$ cat config.mk
export PLATFORM = asap7
export DESIGN_NAME = bullet_hit_detect
export DESIGN_NICKNAME = d
export VERILOG_FILES = /design/src/rtl/bullet_hit_detect.sv
export SDC_FILE = /design/constraint.sdc
export NUM_CORES = 1
export LEC_CHECK = 0
export ABC_AREA = 1
export BUFFER_PORTS_ARGS = -buffer_cell BUFx4_ASAP7_75t_R
export CAP_MARGIN = 20
export CORE_ASPECT_RATIO = 1.75
export CORE_MARGIN = 1
export CORE_UTILIZATION = 53
export CORNER = TC
export DETAILED_ROUTE_END_ITERATION = 7
export GPL_TIMING_DRIVEN = 0
export PLACE_DENSITY = 0.86
export RECOVER_POWER = 25
export SYNTH_ARGS = -nofsm -noshare
export SYNTH_HDL_FRONTEND = slang
export SYNTH_SLANG_ARGS = --single-unit
$ cat constraint.sdc
# times in ps, capacitances in fF
create_clock -name clk -period 370 [get_ports clk]
set_clock_uncertainty 20 [all_clocks]
set_input_delay 55.5 -clock clk [delete_from_list [all_inputs] [get_ports clk]]
set_output_delay 55.5 -clock clk [all_outputs]
set_load 10 [all_outputs]
$ cat src/rtl/bullet_hit_detect.sv
// Bullet flight monitor: retires the bullet at the screen edge or on an enemy
// tank hit, keeps the BCD hit score and times the hit-flash flag.
module bullet_hit_detect #(
  parameter int X_MAX        = 159,
  parameter int Y_MAX        = 119,
  parameter int TANK_W       = 5,
  parameter int FLASH_CYCLES = 25000000
) (
  input  logic       clk,
  input  logic       reset,
  input  logic [7:0] bx,
  input  logic [6:0] by,
  input  logic [2:0] bd,
  input  logic [7:0] ex,
  input  logic [6:0] ey,
  output logic       ready,
  output logic       hit,
  output logic       flash,
  output logic [7:0] score
);

  localparam logic [7:0]  X_LIM      = 8'(X_MAX);
  localparam logic [6:0]  Y_LIM      = 7'(Y_MAX);
  localparam logic [8:0]  X_SPAN     = 9'(TANK_W - 1);
  localparam logic [7:0]  Y_SPAN     = 8'(TANK_W - 1);
  localparam logic [24:0] FLASH_LOAD = 25'(FLASH_CYCLES);

  typedef enum logic [1:0] {IDLE, FLIGHT, RETIRE} state_t;

  state_t      state_reg;
  logic [24:0] flash_cnt_reg;
  logic        ready_reg;
  logic        hit_reg;
  logic [7:0]  score_reg;

  logic [8:0]  x_hi;
  logic [7:0]  y_hi;
  logic        in_tank;
  logic        at_edge;
  logic [7:0]  score_next;

  // Upper bounds are one bit wider so a tank near the screen edge never wraps.
  always_comb begin
    x_hi    = {1'b0, ex} + X_SPAN;
    y_hi    = {1'b0, ey} + Y_SPAN;
    in_tank = (bx >= ex) && ({1'b0, bx} <= x_hi) &&
              (by >= ey) && ({1'b0, by} <= y_hi);
  end

  always_comb begin
    at_edge = 1'b0;
    case (bd[1:0])
      2'd0:    at_edge = (by == 7'd0);
      2'd1:    at_edge = (by >= Y_LIM);
      2'd2:    at_edge = (bx == 8'd0);
      default: at_edge = (bx >= X_LIM);
    endcase
  end

  // BCD increment that saturates at 99.
  always_comb begin
    score_next = score_reg;
    if (score_reg != 8'h99) begin
      if (score_reg[3:0] == 4'd9)
        score_next = {score_reg[7:4] + 4'd1, 4'd0};
      else
        score_next = {score_reg[7:4], score_reg[3:0] + 4'd1};
    end
  end

  always_ff @(posedge clk) begin
    if (reset) begin
      state_reg     <= IDLE;
      ready_reg     <= 1'b0;
      hit_reg       <= 1'b0;
      score_reg     <= 8'h00;
      flash_cnt_reg <= '0;
    end else begin
      hit_reg <= 1'b0;
      if (flash_cnt_reg != '0)
        flash_cnt_reg <= flash_cnt_reg - 25'd1;

      case (state_reg)
        IDLE: begin
          ready_reg <= 1'b0;
          if (bd[2])
            state_reg <= FLIGHT;
        end
        FLIGHT: begin
          if (in_tank) begin
            state_reg     <= RETIRE;
            ready_reg     <= 1'b1;
            hit_reg       <= 1'b1;
            score_reg     <= score_next;
            flash_cnt_reg <= FLASH_LOAD;
          end else if (at_edge) begin
            state_reg <= RETIRE;
            ready_reg <= 1'b1;
          end else if (!bd[2]) begin
            state_reg <= IDLE;
          end
        end
        RETIRE: begin
          // Positions are ignored here, so one flight scores at most once.
          if (!bd[2]) begin
            state_reg <= IDLE;
            ready_reg <= 1'b0;
          end
        end
        default: begin
          state_reg <= IDLE;
          ready_reg <= 1'b0;
        end
      endcase
    end
  end

  assign ready = ready_reg;
  assign hit   = hit_reg;
  assign flash = (flash_cnt_reg != '0);
  assign score = score_reg;

endmodule

# [Word-level counts from Yosys, hierarchy flattened]
# Index checks and enable logic that the tools add are counted.
[totals] ff_bits=37 in_bits=35 out_inout_bits=11 elab_cells=54
[op_classes] n_mux=15 n_lt_le_gt_ge=6 n_reduce_logical=12 n_eq_ne=9 addsub=5 bitwise=1
[op_table] op="2-to-1 mux 25 bit" count=3
[op_table] op="nonzero test 25 bit" count=1
[op_table] op="subtractor 25 x 1 -> 25 bit, second input constant" count=1
[op_table] op="adder 8 x 3 -> 9 bit, second input constant" count=1
[op_table] op="<= comparator 8 x 9 -> 1 bit" count=1
[op_table] op="adder 4 x 1 -> 4 bit, second input constant" count=2
[op_table] op="adder 7 x 3 -> 8 bit, second input constant" count=1
[op_table] op="greater-or-equal comparator 8 bit" count=1
[op_table] op="greater-or-equal comparator 8 bit, second input constant" count=1
[op_table] op="<= comparator 7 x 8 -> 1 bit" count=1
[op_table] op="logical NOT 8 bit" count=1
[op_table] op="2-to-1 mux 2 bit" count=4
[op_table] op="!= test 8 bit, second input constant" count=1
[op_table] op="greater-or-equal comparator 7 bit" count=1
[op_table] op="greater-or-equal comparator 7 bit, second input constant" count=1
[op_table] op="logical NOT 7 bit" count=1
[op_table] op="case mux 2 bit (3 select lines)" count=1
[op_table] op="equality test 2 x 1 -> 1 bit, second input constant" count=2
[op_table] op="equality test 2 bit, second input constant" count=2
[op_table] op="equality test 4 bit, second input constant" count=1
[op_table] op="logical NOT 2 bit" count=2
[op_table] op="2-to-1 mux 1 bit" count=4
[op_table] op="2-to-1 mux 4 bit" count=1
[op_table] op="!= test 2 bit, second input constant" count=2
[op_table] op="other kinds (9)" count=11

# [Logic depth before layout (Yosys ltp)]
# Gate-level depths: netlist of run 1.
[logic_depth] ltp_word=7 depth_mapped=15

# [Worst setup path before layout of run 1]
# No wires, ideal clock.
[synth_timing] kind="reg-to-reg" from="register flash_cnt_reg[18]" to="register flash_cnt_reg[22]" path_stages_with_launch=13 synth_period_minus_slack_ps=381.6 setup_ps=21.3 slack_ps=-11.6 arrival_time_ps=340.2 path_cell_list="DFFHQNx1 > AND2x2 > AND4x1 > AND3x1 > INVx1 > OR4x1 > BUFx2 > NAND2x1 > INVx1 > NAND2x1 > AND2x2 > NOR2x1 > AOI21x1"
[synth_between] elab_chain_cells=4 elab_cells_between_ends=5 cone_classes="1 x add/sub; 3 x mux; 1 x reduce/logical"
[synth_rtl] item="start: declaration" line="31" source="logic [24:0] flash_cnt_reg;"
[synth_rtl] item="start signal: assignment" line="81" source="flash_cnt_reg <= flash_cnt_reg - 25'd1;"
[synth_rtl] item="nonzero test 25 bit *"
[synth_rtl] item="via flash" line="18" source="output logic flash,"
[synth_rtl] item="2-to-1 mux 25 bit *" line="80" source="if (flash_cnt_reg != '0)"
[synth_rtl] item="2-to-1 mux 25 bit" line="90" source="if (in_tank) begin"
[synth_rtl] item="2-to-1 mux 25 bit *" line="83" source="case (state_reg)"
# Mark *: on every way through the listed nets, which the timed path passes. The rest lies on a longest branch.
# A chain may end at the register's enable or synchronous reset.

# [Worst setup path after layout of run 1]
[layout_timing] from="register flash_cnt_reg[17]" to="output port flash"
[layout_between] elab_chain_cells=1
[layout_rtl] item="nonzero test 25 bit" line="120" source="assign flash = (flash_cnt_reg != '0);"
[layout_rtl] item="end: declaration" line="18"
# No other way between the ends.

==> reports/metrics.csv, run 1 <==
stage,metric,value,unit
run_status,status,"complete, but fails checks",
run_status,violations,negative setup slack,
power,seqPwrFrac,0.280,
drt,first_pass_iters,3,
finish,n_antenna_cell,0,
cts,cts_tree,built,
drt,num_vias,3302,
timing,hold_violations,0,
global_route,grt_usage,0.0816,
critical_path,critPathArrivalTime,297,ps
timing,relSlewSlack,0.789,
drt,m3_length,492,µm
cts,h-tree-depth,2,
finish,largest_reg_flops,25,
floorplan,core-area,85.9,µm²
critical_path,cp_num_buf_inv,3,
critical_path,crit_path_top_delay_cell,DFFHQNx1,
power,switching_share,0.398,
timing,min_period,373,ps
floorplan,die_area,132,µm²
floorplan,start_util,0.547,
critical_path,cp_cell_sequence,AND2x2 > AND4x1 > AND3x1 > INVx1 > OR4x1 > BUFx3 > BUFx6f,
place,dpl.cell_count,541,
timing,final_max_slew_viol_count,0,
synth,synth_cell_types,32,
critical_path,path_delay_family,simple AND/OR/NAND/NOR gates,
drt,viasPerCell,5.91,
critical_path,critPathMaxStageDelay,61,ps
power,p_comb_frac,0.620,
finish,utilization,0.643,
synth,syn_inst,411,
finish,stdcell_count,559,
power,peakVddDrop,3.38,mV
min_path,worstHoldPathType,in -> reg,
timing,rsz0062_at_grt,true,
cts,cts_hold_buf,0,
drt,drtAntennaViolNets,0,
cts,cts_root_buf,BUFx4,
critical_path,critPathRequiredTime,295,ps
power,intPower,0.000440,W
critical_path,worstPathMaxFanout,4,
timing,setup_viol,1,
finish,area_growth,17.6,%
finish,fin_nets,503,
cts,cts_buffers,5,
finish,drive_above_1_share,0.333,
timing,finalCritPeriodShare,1.01,
cts,cts_sinks,37,
critical_path,end_kind,output pin,
critical_path,crit_type,reg -> out,
drt,drc_errors,0,
synth,async_flop_share,0,
synth,synth_ff_type,DFFHQNx1,
power,pwr-share-clk,0.099,
place,place_ws,-38.9,ps
synth,yosys_warnings,1,
cts,clk_pin_slew,23,ps
synth,synth_fp_nets,446,
synth,ys_seq_area_frac,0.230,
timing,worst_pin_slew,67.5,ps
drt,avgRoutedWirePerCell,1.43,µm
drt,wl_m4,42,µm
critical_path,timing.rr.start,flash_cnt_reg[12],
floorplan,io_pins,46,
drt,wl_m2,232,µm
synth,syn_area,47.0,µm²
power,p_leak,46.5,nW
critical_path,critPathLaunch,flash_cnt_reg[17],
min_path,min-delay-start,reset,
job,cap_violations,0,
cts,insertion_delay,56,ps
timing,finalSetupTns,-2.57,ps
power,p_switching,0.000292,W
drt,drt-initial-drc-count,25,
global_route,grt_max_degree,12,
floorplan,die_h,14.5,µm
global_route,grt-ovfl-total,0,
critical_path,cp-start-kind,register,
power,p_per_area,13200,mW/mm²
timing,setup_slack,-2.57,ps
drt,wirelength,801,µm
synth,ys_ff_latch,37,
global_route,grt_pass1_wl,1390,µm
floorplan,die_x,9.12,µm
global_route,grt_pass1_vias,3454,
cts,clockBufferDepth,2,
place,dpl.hpwl,690,µm
place,gp_congestion,0.529,
synth,synth.avg_cell_area,0.114,µm²
place,port_buffers,40,
timing,fmax,2680,MHz
floorplan,rows,45,
-- cells in the final DEF (no fill, tap or decap), types with 2 or more instances in the layout --
cell type and count:
XOR2x2 17, DFFHQNx1 37, NOR3x1 4, OR2x2 3, OR4x1 4, BUFx3 11
INVx2 5, NOR2x2 10, OR3x1 6, NAND2x1 42, OAI21x1 18, OA21x2 12
NOR2x1 35, AND5x1 2, BUFx6f 3, OR5x1 2, INVx3 2, NAND2x2 5
INVx1 69, XNOR2x2 7, AND2x2 22, MAJx2 3, BUFx2 17, AOI21x1 34
NAND3x1 15, AND4x1 4, AO21x1 20, AND3x1 19, BUFx4 34
-- per-layer routing --
metal | track usage | vias up | share of wire
M6 | 0 | 0 | 0
M4 | 0.0211 | 31 | 0.052
M3 | 0.205 | 108 | 0.61
M5 | 0.0330 | 0 | 0.041
M2 | 0.126 | 1738 | 0.29
M7 | 0 | - | 0
M1 | - | 1425 | -
-- cell usage after synthesis (5+ instances only) --
master / number / area share
INVx1: 70 / 0.065
NAND2x1: 42 / 0.078
DFFHQNx1: 37 / 0.23
NOR2x1: 36 / 0.067
AOI21x1: 34 / 0.084
AND2x2: 23 / 0.043
AO21x1: 20 / 0.037
AND3x1: 19 / 0.035
OAI21x1: 18 / 0.045
XOR2x2: 17 / 0.058
NAND3x1: 15 / 0.051
OA21x2: 12 / 0.026
NOR2x2: 9 / 0.028
BUFx2: 7 / 0.011
XNOR2x2: 7 / 0.024
OR3x1: 6 / 0.011
NAND2x2: 5 / 0.016
-- through the flow --
step | instance area [µm²] | hold WS (ps) | power (W)
CTS | 55.2 | 13.4 | 0.000718
floorplan | 47.0 | 31.4 | 0.000584
finish | 55.3 | 14.0 | 0.000732
detailed placement | 53.7 | 33.4 | 0.000630
global placement | 53.7 | 33.1 | 0.000623
global route | 55.3 | 13.1 | 0.000757
-- worst paths after layout --
check,endpoint,slack (ps),cells past startpoint
max,flash,-3,7
min,hit,14,2
max reg2reg,flash_cnt_reg[21],14,11
min reg2reg,ready,33,1
-- power by group through the flow --
stage,logic (W),clock network (W),registers [W]
2_1_floorplan,0.000374,0,0.000209
3_3_place_gp,0.000411,0,0.000212
3_5_place_dp,0.000417,0,0.000213
4_1_cts,0.000440,0.0000731,0.000205
5_1_grt,0.000474,0.0000763,0.000207
6_report,0.000454,0.0000726,0.000205
-- worst reg2reg max path, delay by kind of cell, from the launching register on --
kind | cells | stage delay [ps]
and+or+nand+nor | 7 | 192
DFF | 1 | 59
AOI/OAI and AO/OA | 3 | 59
buffers and inverters | 1 | 15
-- cell type report --
type / count / area (µm²)
buffer: 9 / 0.816
clock buffer: 7 / 0.700
clock inverter: 1 / 0.0729
fill: 457 / 30.7
inverter: 75 / 3.38
multi-input combinational: 290 / 32.2
sequential: 37 / 10.8
tap: 90 / 2.62
timing repair buffer: 50 / 4.71
-- logic make-up (layout without fill, tap and decap cells) --
group,after synthesis,count (layout),share of synthesized area
AO/OA/AOI/OAI,86,86,0.200
XOR/XNOR,25,25,0.0856
adder cells (fa/ha/maj),3,3,0.00837
buffers and inverters,84,142,0.0887
flip-flops,37,37,0.230
AND/OR/NAND/NOR,176,176,0.388
-- repair_timing --
| action | in CTS | in global routing |
|---|---|---|
| pin swaps | 2 | 4 |
| cloned | 0 | 0 |
| setup buffers | 6 | 4 |
| setup endpoints to repair | 5 | 3 |
| gates resized for setup | 4 | 1 |
(Power assumes the default switching activity.)
==> run 2: changes to the inputs <==
- BUFFER_PORTS_ARGS: -buffer_cell BUFx4_ASAP7_75t_R -> default
- CORE_UTILIZATION: 53 -> 65
- DONT_BUFFER_PORTS: default -> 1
- PLACE_DENSITY: 0.86 -> 0.92
- clock period: 370 -> 465 ps (I/O delays scaled with it)
==> reports/metrics.csv, run 2 (synthesis gave the netlist of run 1 again) <==
stage,metric,value,unit,change
finish,largest_reg_flops,25,,unchanged
timing,relSlewSlack,0.608,,was 0.789
drt,first_pass_iters,4,,was 3
finish,utilization,0.713,,was 0.643
cts,h-tree-depth,2,,unchanged
critical_path,crit_path_top_delay_cell,DFFHQNx1,,unchanged
critical_path,cp-start-kind,register,,unchanged
run_status,status,"finished, final reports clean",,"was complete, but fails checks"
cts,clk_pin_slew,24,ps,was 23 ps
cts,cts_setup_buffers,0,,was 6
timing,finalSetupTns,0,ps,was -2.57 ps
finish,n_antenna_cell,0,,unchanged
cts,cts_root_buf,BUFx4,,unchanged
drt,wl_m2,208,µm,was 232 µm
cts,cts_resized,0,,was 4
critical_path,crit_type,reg -> reg,,was reg -> out
drt,drt-initial-drc-count,30,,was 25
place,dpl.cell_count,493,,was 541
critical_path,critPathArrivalTime,423,ps,was 297 ps
finish,area_growth,6.95,%,was 17.6%
min_path,worstHoldPathType,in -> reg,,unchanged
place,port_buffers,0,,was 40
drt,drtAntennaViolNets,0,,unchanged
place,gp_congestion,0.555,,was 0.529
drt,num_vias,3108,,was 3302
timing,fmax,2490,MHz,
timing,min_period,401,ps,
drt,highest_layer,M5,,unchanged
job,cap_violations,0,,unchanged
finish,fin_nets,453,,was 503
cts,clockBufferDepth,2,,unchanged
critical_path,cp_cell_sequence,AND2x2 > AND4x1 > AND3x1 > INVx1 > OR4x1 > BUFx2 > NAND2x1 > INVx1 > NAND2x1 > AND2x2 > NOR2x1 > AOI21x1,,was AND2x2 > AND4x1 > AND3x1 > INVx1 > OR4x1 > BUFx3 > BUFx6f
critical_path,cp_num_buf_inv,3,,unchanged
cts,cts_sinks,37,,unchanged
floorplan,die_x,8.43,µm,was 9.12 µm
power,peakVddDrop,2.78,mV,was 3.38 mV
global_route,grt_pass1_vias,3274,,was 3454
drt,wl_m4,61,µm,was 42 µm
floorplan,die_area,112,µm²,was 132 µm²
cts,cts_hold_buf,0,,unchanged
critical_path,critPathMaxStageDelay,68,ps,was 61 ps
timing,finalCritPeriodShare,0.863,,
floorplan,core-area,70.5,µm²,was 85.9 µm²
drt,wirelength,760,µm,was 801 µm
power,p_per_area,11200,mW/mm²,was 13200 mW/mm²
power,p_leak,39.7,nW,was 46.5 nW
timing,rsz0062_at_grt,false,,was true
global_route,grt_pass1_wl,1310,µm,was 1390 µm
cts,insertion_delay,56,ps,about the same
critical_path,path_delay_family,simple AND/OR/NAND/NOR gates,,unchanged
critical_path,end_kind,register,,was output pin
finish,drive_above_1_share,0.243,,was 0.333
global_route,grt-ovfl-total,0,,unchanged
floorplan,rows,41,,was 45
floorplan,io_pins,46,,unchanged
power,power.total,0.000562,W,was 0.000732 W
cts,cts_tree,built,,unchanged
timing,fin_hold_ws,9.07,ps,was 14.0 ps
timing,hold_violations,0,,unchanged
place,dpl.hpwl,668,µm,was 690 µm
finish,fill_cells,353,,was 457
floorplan,die_h,13.2,µm,was 14.5 µm
cts,cts_buffers,5,,unchanged
drt,m3_length,452,µm,was 492 µm
global_route,grt_usage,0.0900,,was 0.0816
finish,final_cell_mix,"INVx1, NAND2x1, DFFHQNx1, NOR2x1, AOI21x1",,"was INVx1, NAND2x1, DFFHQNx1, NOR2x1"
floorplan,start_util,0.666,,was 0.547
timing,final_max_slew_viol_count,0,,unchanged
finish,stdcell_count,501,,was 559
drt,drc_errors,0,,unchanged
drt,viasPerCell,6.20,,was 5.91
critical_path,critPathRequiredTime,487,ps,was 295 ps
timing,worst_pin_slew,125,ps,was 67.5 ps
finish,final_common_cell,INVx1,,unchanged
critical_path,worstPathMaxFanout,5,,was 4
global_route,grt_max_degree,13,,was 12
drt,avgRoutedWirePerCell,1.52,µm,was 1.43 µm
timing,setup_viol,0,,was 1
==> run 2: per-stage QoR <==
step	setup slack, ps	cell area, µm²
after global routing	51.8	50.3
after floorplan	79.1	47.0
after detailed placement	56.1	49.4
after CTS	63.8	50.5
after global placement	60.7	49.4
final	63.6	50.3
==> run 2: power by group <==
part           switching (W)  internal [W]  leakage [nW]
Clock              0.0000329     0.0000456          1.53
Sequential         0.0000224      0.000142          8.21
Combinational       0.000165      0.000154          30.0
==> run 2: final timing paths <==
path / from / end / slack, ps / depth (start not counted)
worst min-delay path: bd[2] / state_reg[0] / 9 / 3
worst max register to register: flash_cnt_reg[18] / flash_cnt_reg[22] / 64 / 12
worst max-delay path: flash_cnt_reg[18] / flash_cnt_reg[22] / 64 / 12
worst min register to register: ready / ready / 38 / 1
==> run 2: worst reg2reg max path, stage delays in order, from the launching register on <==
cell and delay, ps:
DFFHQNx1 68, AND2x2 35, AND4x1 36, AND3x1 29, INVx1 11, OR4x1 33, BUFx2 41, NAND2x1 29
INVx1 14, NAND2x1 21, AND2x2 27, NOR2x1 10, AOI21x1 13
==> run 2: layout make-up <==
| cell class | count | area (µm²) | area share |
|---|---|---|---|
| plain buffers | 9 | 0.802 | 0.0160 |
| well taps | 82 | 2.39 | 0.0476 |
| multi-input cells | 290 | 31.8 | 0.632 |
| flip-flops and latches | 37 | 10.8 | 0.215 |
| inverters | 75 | 3.37 | 0.0670 |
| clock inverters | 1 | 0.0729 | 0.00145 |
| clock buffers | 7 | 1.06 | 0.0212 |
==> run 2: routing by layer <==
layer,up-vias,track usage
M7,-,0
M6,0,0
M5,0,0.0377
M4,35,0.0367
M3,127,0.219
M2,1620,0.138
M1,1326,-
==> run 3: changes to the inputs <==
--- a/config.mk
+++ b/config.mk
@@ -9,5 +9,5 @@
 export CAP_MARGIN = 20
 export CORE_ASPECT_RATIO = 1.75
-export CORE_MARGIN = 1
+export CORE_MARGIN = 1.2
 export CORE_UTILIZATION = 65
 export CORNER = TC
==> constraint.sdc (replaced) <==
# times in ps, capacitances in fF
create_clock -name clk -period 465 [get_ports clk]
set_clock_uncertainty 20 [all_clocks]
set_input_delay 93 -clock clk [delete_from_list [all_inputs] [get_ports clk]]
set_output_delay 93 -clock clk [all_outputs]
set_load 10 [all_outputs]
==> reports/metrics.csv, run 3 (synthesis gave the netlist of run 1 again) <==
stage,metric,value,unit,change
timing,finalCritPeriodShare,0.915,,was 0.863
cts,cts_resized,0,,unchanged
drt,num_vias,3154,,was 3108
critical_path,crit_type,reg -> out,,was reg -> reg
timing,worst_pin_slew,129,ps,was 125 ps
finish,area_growth,6.02,%,was 6.95%
cts,insertion_delay,55,ps,was 56 ps
power,p_comb_frac,0.594,,was 0.568
place,gp_congestion,0.570,,was 0.555
cts,cts_root_buf,BUFx4,,unchanged
floorplan,die_x,8.83,µm,was 8.43 µm
critical_path,path_delay_family,simple AND/OR/NAND/NOR gates,,unchanged
power,seqPwrFrac,0.305,,was 0.293
critical_path,critPathMaxStageDelay,67,ps,was 68 ps
min_path,worstHoldPathType,in -> reg,,unchanged
cts,cts_sinks,37,,unchanged
timing,fmax,2350,MHz,was 2490 MHz
global_route,grt_max_degree,11,,was 13
critical_path,cp-start-kind,register,,unchanged
cts,clk_pin_slew,21,ps,was 24 ps
critical_path,end_kind,output pin,,was register
finish,utilization,0.706,,was 0.713
drt,first_pass_iters,4,,unchanged
global_route,grt_usage,0.0866,,was 0.0900
global_route,grt-ovfl-total,0,,unchanged
floorplan,die_h,13.6,µm,was 13.2 µm
place,dpl.hpwl,691,µm,was 668 µm
power,p_per_area,10900,mW/mm²,was 11200 mW/mm²
min_path,hold_end,state_reg[0],,unchanged
critical_path,timing.rr.start,flash_cnt_reg[18],,unchanged
finish,n_antenna_cell,0,,unchanged
timing,setup_viol,0,,unchanged
critical_path,worstPathMaxFanout,5,,unchanged
timing,finalSetupTns,0,ps,unchanged
floorplan,die_area,120,µm²,was 112 µm²
cts,clockBufferDepth,2,,unchanged
power,switching_share,0.404,,was 0.391
critical_path,cp_num_buf_inv,2,,was 3
critical_path,r2r-end,flash_cnt_reg[22],,unchanged
cts,cts_setup_buffers,0,,unchanged
timing,hold_violations,0,,unchanged
cts,cts_hold_buf,0,,unchanged
drt,wirelength,788,µm,was 760 µm
finish,multiInputGateArea,31.8,µm²,unchanged
finish,seqCellArea,10.8,µm²,unchanged
power,pwr-share-clk,0.100,,was 0.139
finish,drive_above_1_share,0.242,,was 0.243
cts,h-tree-depth,2,,unchanged
critical_path,cp_cell_sequence,AND2x2 > AND4x1 > AND3x1 > INVx1 > OR4x1 > BUFx2,,was AND2x2 > AND4x1 > AND3x1 > INVx1 > OR4x1 > BUFx2 > NAND2x1 > INVx1 > NAND2x1 > AND2x2 > NOR2x1 > AOI21x1
timing,final_max_slew_viol_count,0,,unchanged
place,dpl.cell_count,493,,unchanged
cts,cts_buffers,5,,unchanged
timing,setup_slack,39.5,ps,was 63.6 ps
timing,fin_hold_ws,34.6,ps,was 9.07 ps
power,p_leak,39.0,nW,was 39.7 nW
finish,stdcell_count,500,,was 501
power,p_switching,0.000219,W,was 0.000220 W
global_route,grt_pass1_vias,3294,,was 3274
timing,rsz0062_at_grt,false,,unchanged
finish,final_common_cell,INVx1,,unchanged
critical_path,critPathRequiredTime,352,ps,was 487 ps
place,place_ws,33.3,ps,was 56.1 ps
min_path,hold_depth,3,,unchanged
finish,largest_reg_flops,25,,unchanged
critical_path,reg2reg_slack,65,ps,was 64 ps
floorplan,core-area,70.5,µm²,unchanged
floorplan,io_pins,46,,unchanged
cts,cts_tree,built,,unchanged
power,peakVddDrop,2.64,mV,was 2.78 mV
floorplan,rows,41,,unchanged
power,intPower,0.000322,W,was 0.000342 W
finish,fin_nets,453,,unchanged
drt,viasPerCell,6.31,,was 6.20
job,cap_violations,0,,unchanged
place,port_buffers,0,,unchanged
critical_path,r2r_cells,12,,unchanged
critical_path,crit_path_top_delay_cell,DFFHQNx1,,unchanged
drt,drtAntennaViolNets,0,,unchanged
timing,relSlewSlack,0.597,,was 0.608
drt,drt-initial-drc-count,26,,was 30
floorplan,start_util,0.666,,unchanged
drt,drc_errors,0,,unchanged
finish,fill_cells,367,,was 353
timing,min_period,425,ps,was 401 ps
finish,final_cell_mix,"INVx1, NAND2x1, DFFHQNx1, NOR2x1, AOI21x1",,unchanged
critical_path,critPathArrivalTime,312,ps,was 423 ps
run_status,status,"finished, final reports clean",,unchanged
global_route,grt_pass1_wl,1360,µm,was 1310 µm
drt,avgRoutedWirePerCell,1.58,µm,was 1.52 µm
min_path,min-delay-start,bd[2],,unchanged
run 3: cell types whose count changed in the layout (fill, tap and decap cells not counted), sizes merged:
cell and delta:
INV -1
run 3: layout make-up:
type,instances,share of cell area
clock buffer,7,0.0140
buffer,9,0.0161
multi-input combinational,290,0.638
sequential,37,0.217
tap,82,0.0480
inverter,75,0.0676
run 3: metal layers:
| layer | wire, µm | part of all wire | GRT usage | vias up |
|---|---|---|---|---|
| M5 | 33 | 0.042 | 0.0311 | 0 |
| M1 | - | - | - | 1326 |
| M3 | 467 | 0.59 | 0.219 | 144 |
| M7 | 0 | 0 | 0 | - |
| M4 | 69 | 0.088 | 0.0325 | 33 |
| M6 | 0 | 0 | 0 | 0 |
| M2 | 218 | 0.28 | 0.131 | 1651 |
run 3: worst max-delay path by stage:
stage	start	to	slack [ps]	depth (start not counted)
CTS	flash_cnt_reg[18]	flash	39	6
global route	flash_cnt_reg[18]	flash	30	6
finish	flash_cnt_reg[18]	flash	40	6
floorplan	ex[3]	score[0]	56	12
global placement	ex[3]	score[0]	37	12
detailed placement	ex[3]	score[0]	33	12
run 3: worst reg2reg max path, stage by stage, from the launching register on:
cell	delay, ps
DFFHQNx1	67
AND2x2	35
AND4x1	37
AND3x1	31
INVx1	11
OR4x1	33
BUFx2	41
NAND2x1	29
INVx1	14
NAND2x1	21
AND2x2	27
NOR2x1	11
AOI21x1	12
run 3: stage by stage:
step           area (µm²)  power, W
4_1_cts              50.1  0.000542
6_report             49.8  0.000541
3_5_place_dp         49.4  0.000490
5_1_grt              49.8  0.000560
2_1_floorplan        47.0  0.000464
3_3_place_gp         49.4  0.000482
run 3: power groups by stage:
stage	sequential, W	clock (W)	combinational (W)
6_report	0.000165	0.0000543	0.000322
5_1_grt	0.000167	0.0000579	0.000335
4_1_cts	0.000165	0.0000550	0.000322
3_5_place_dp	0.000170	0	0.000321
3_3_place_gp	0.000169	0	0.000314
2_1_floorplan	0.000166	0	0.000297
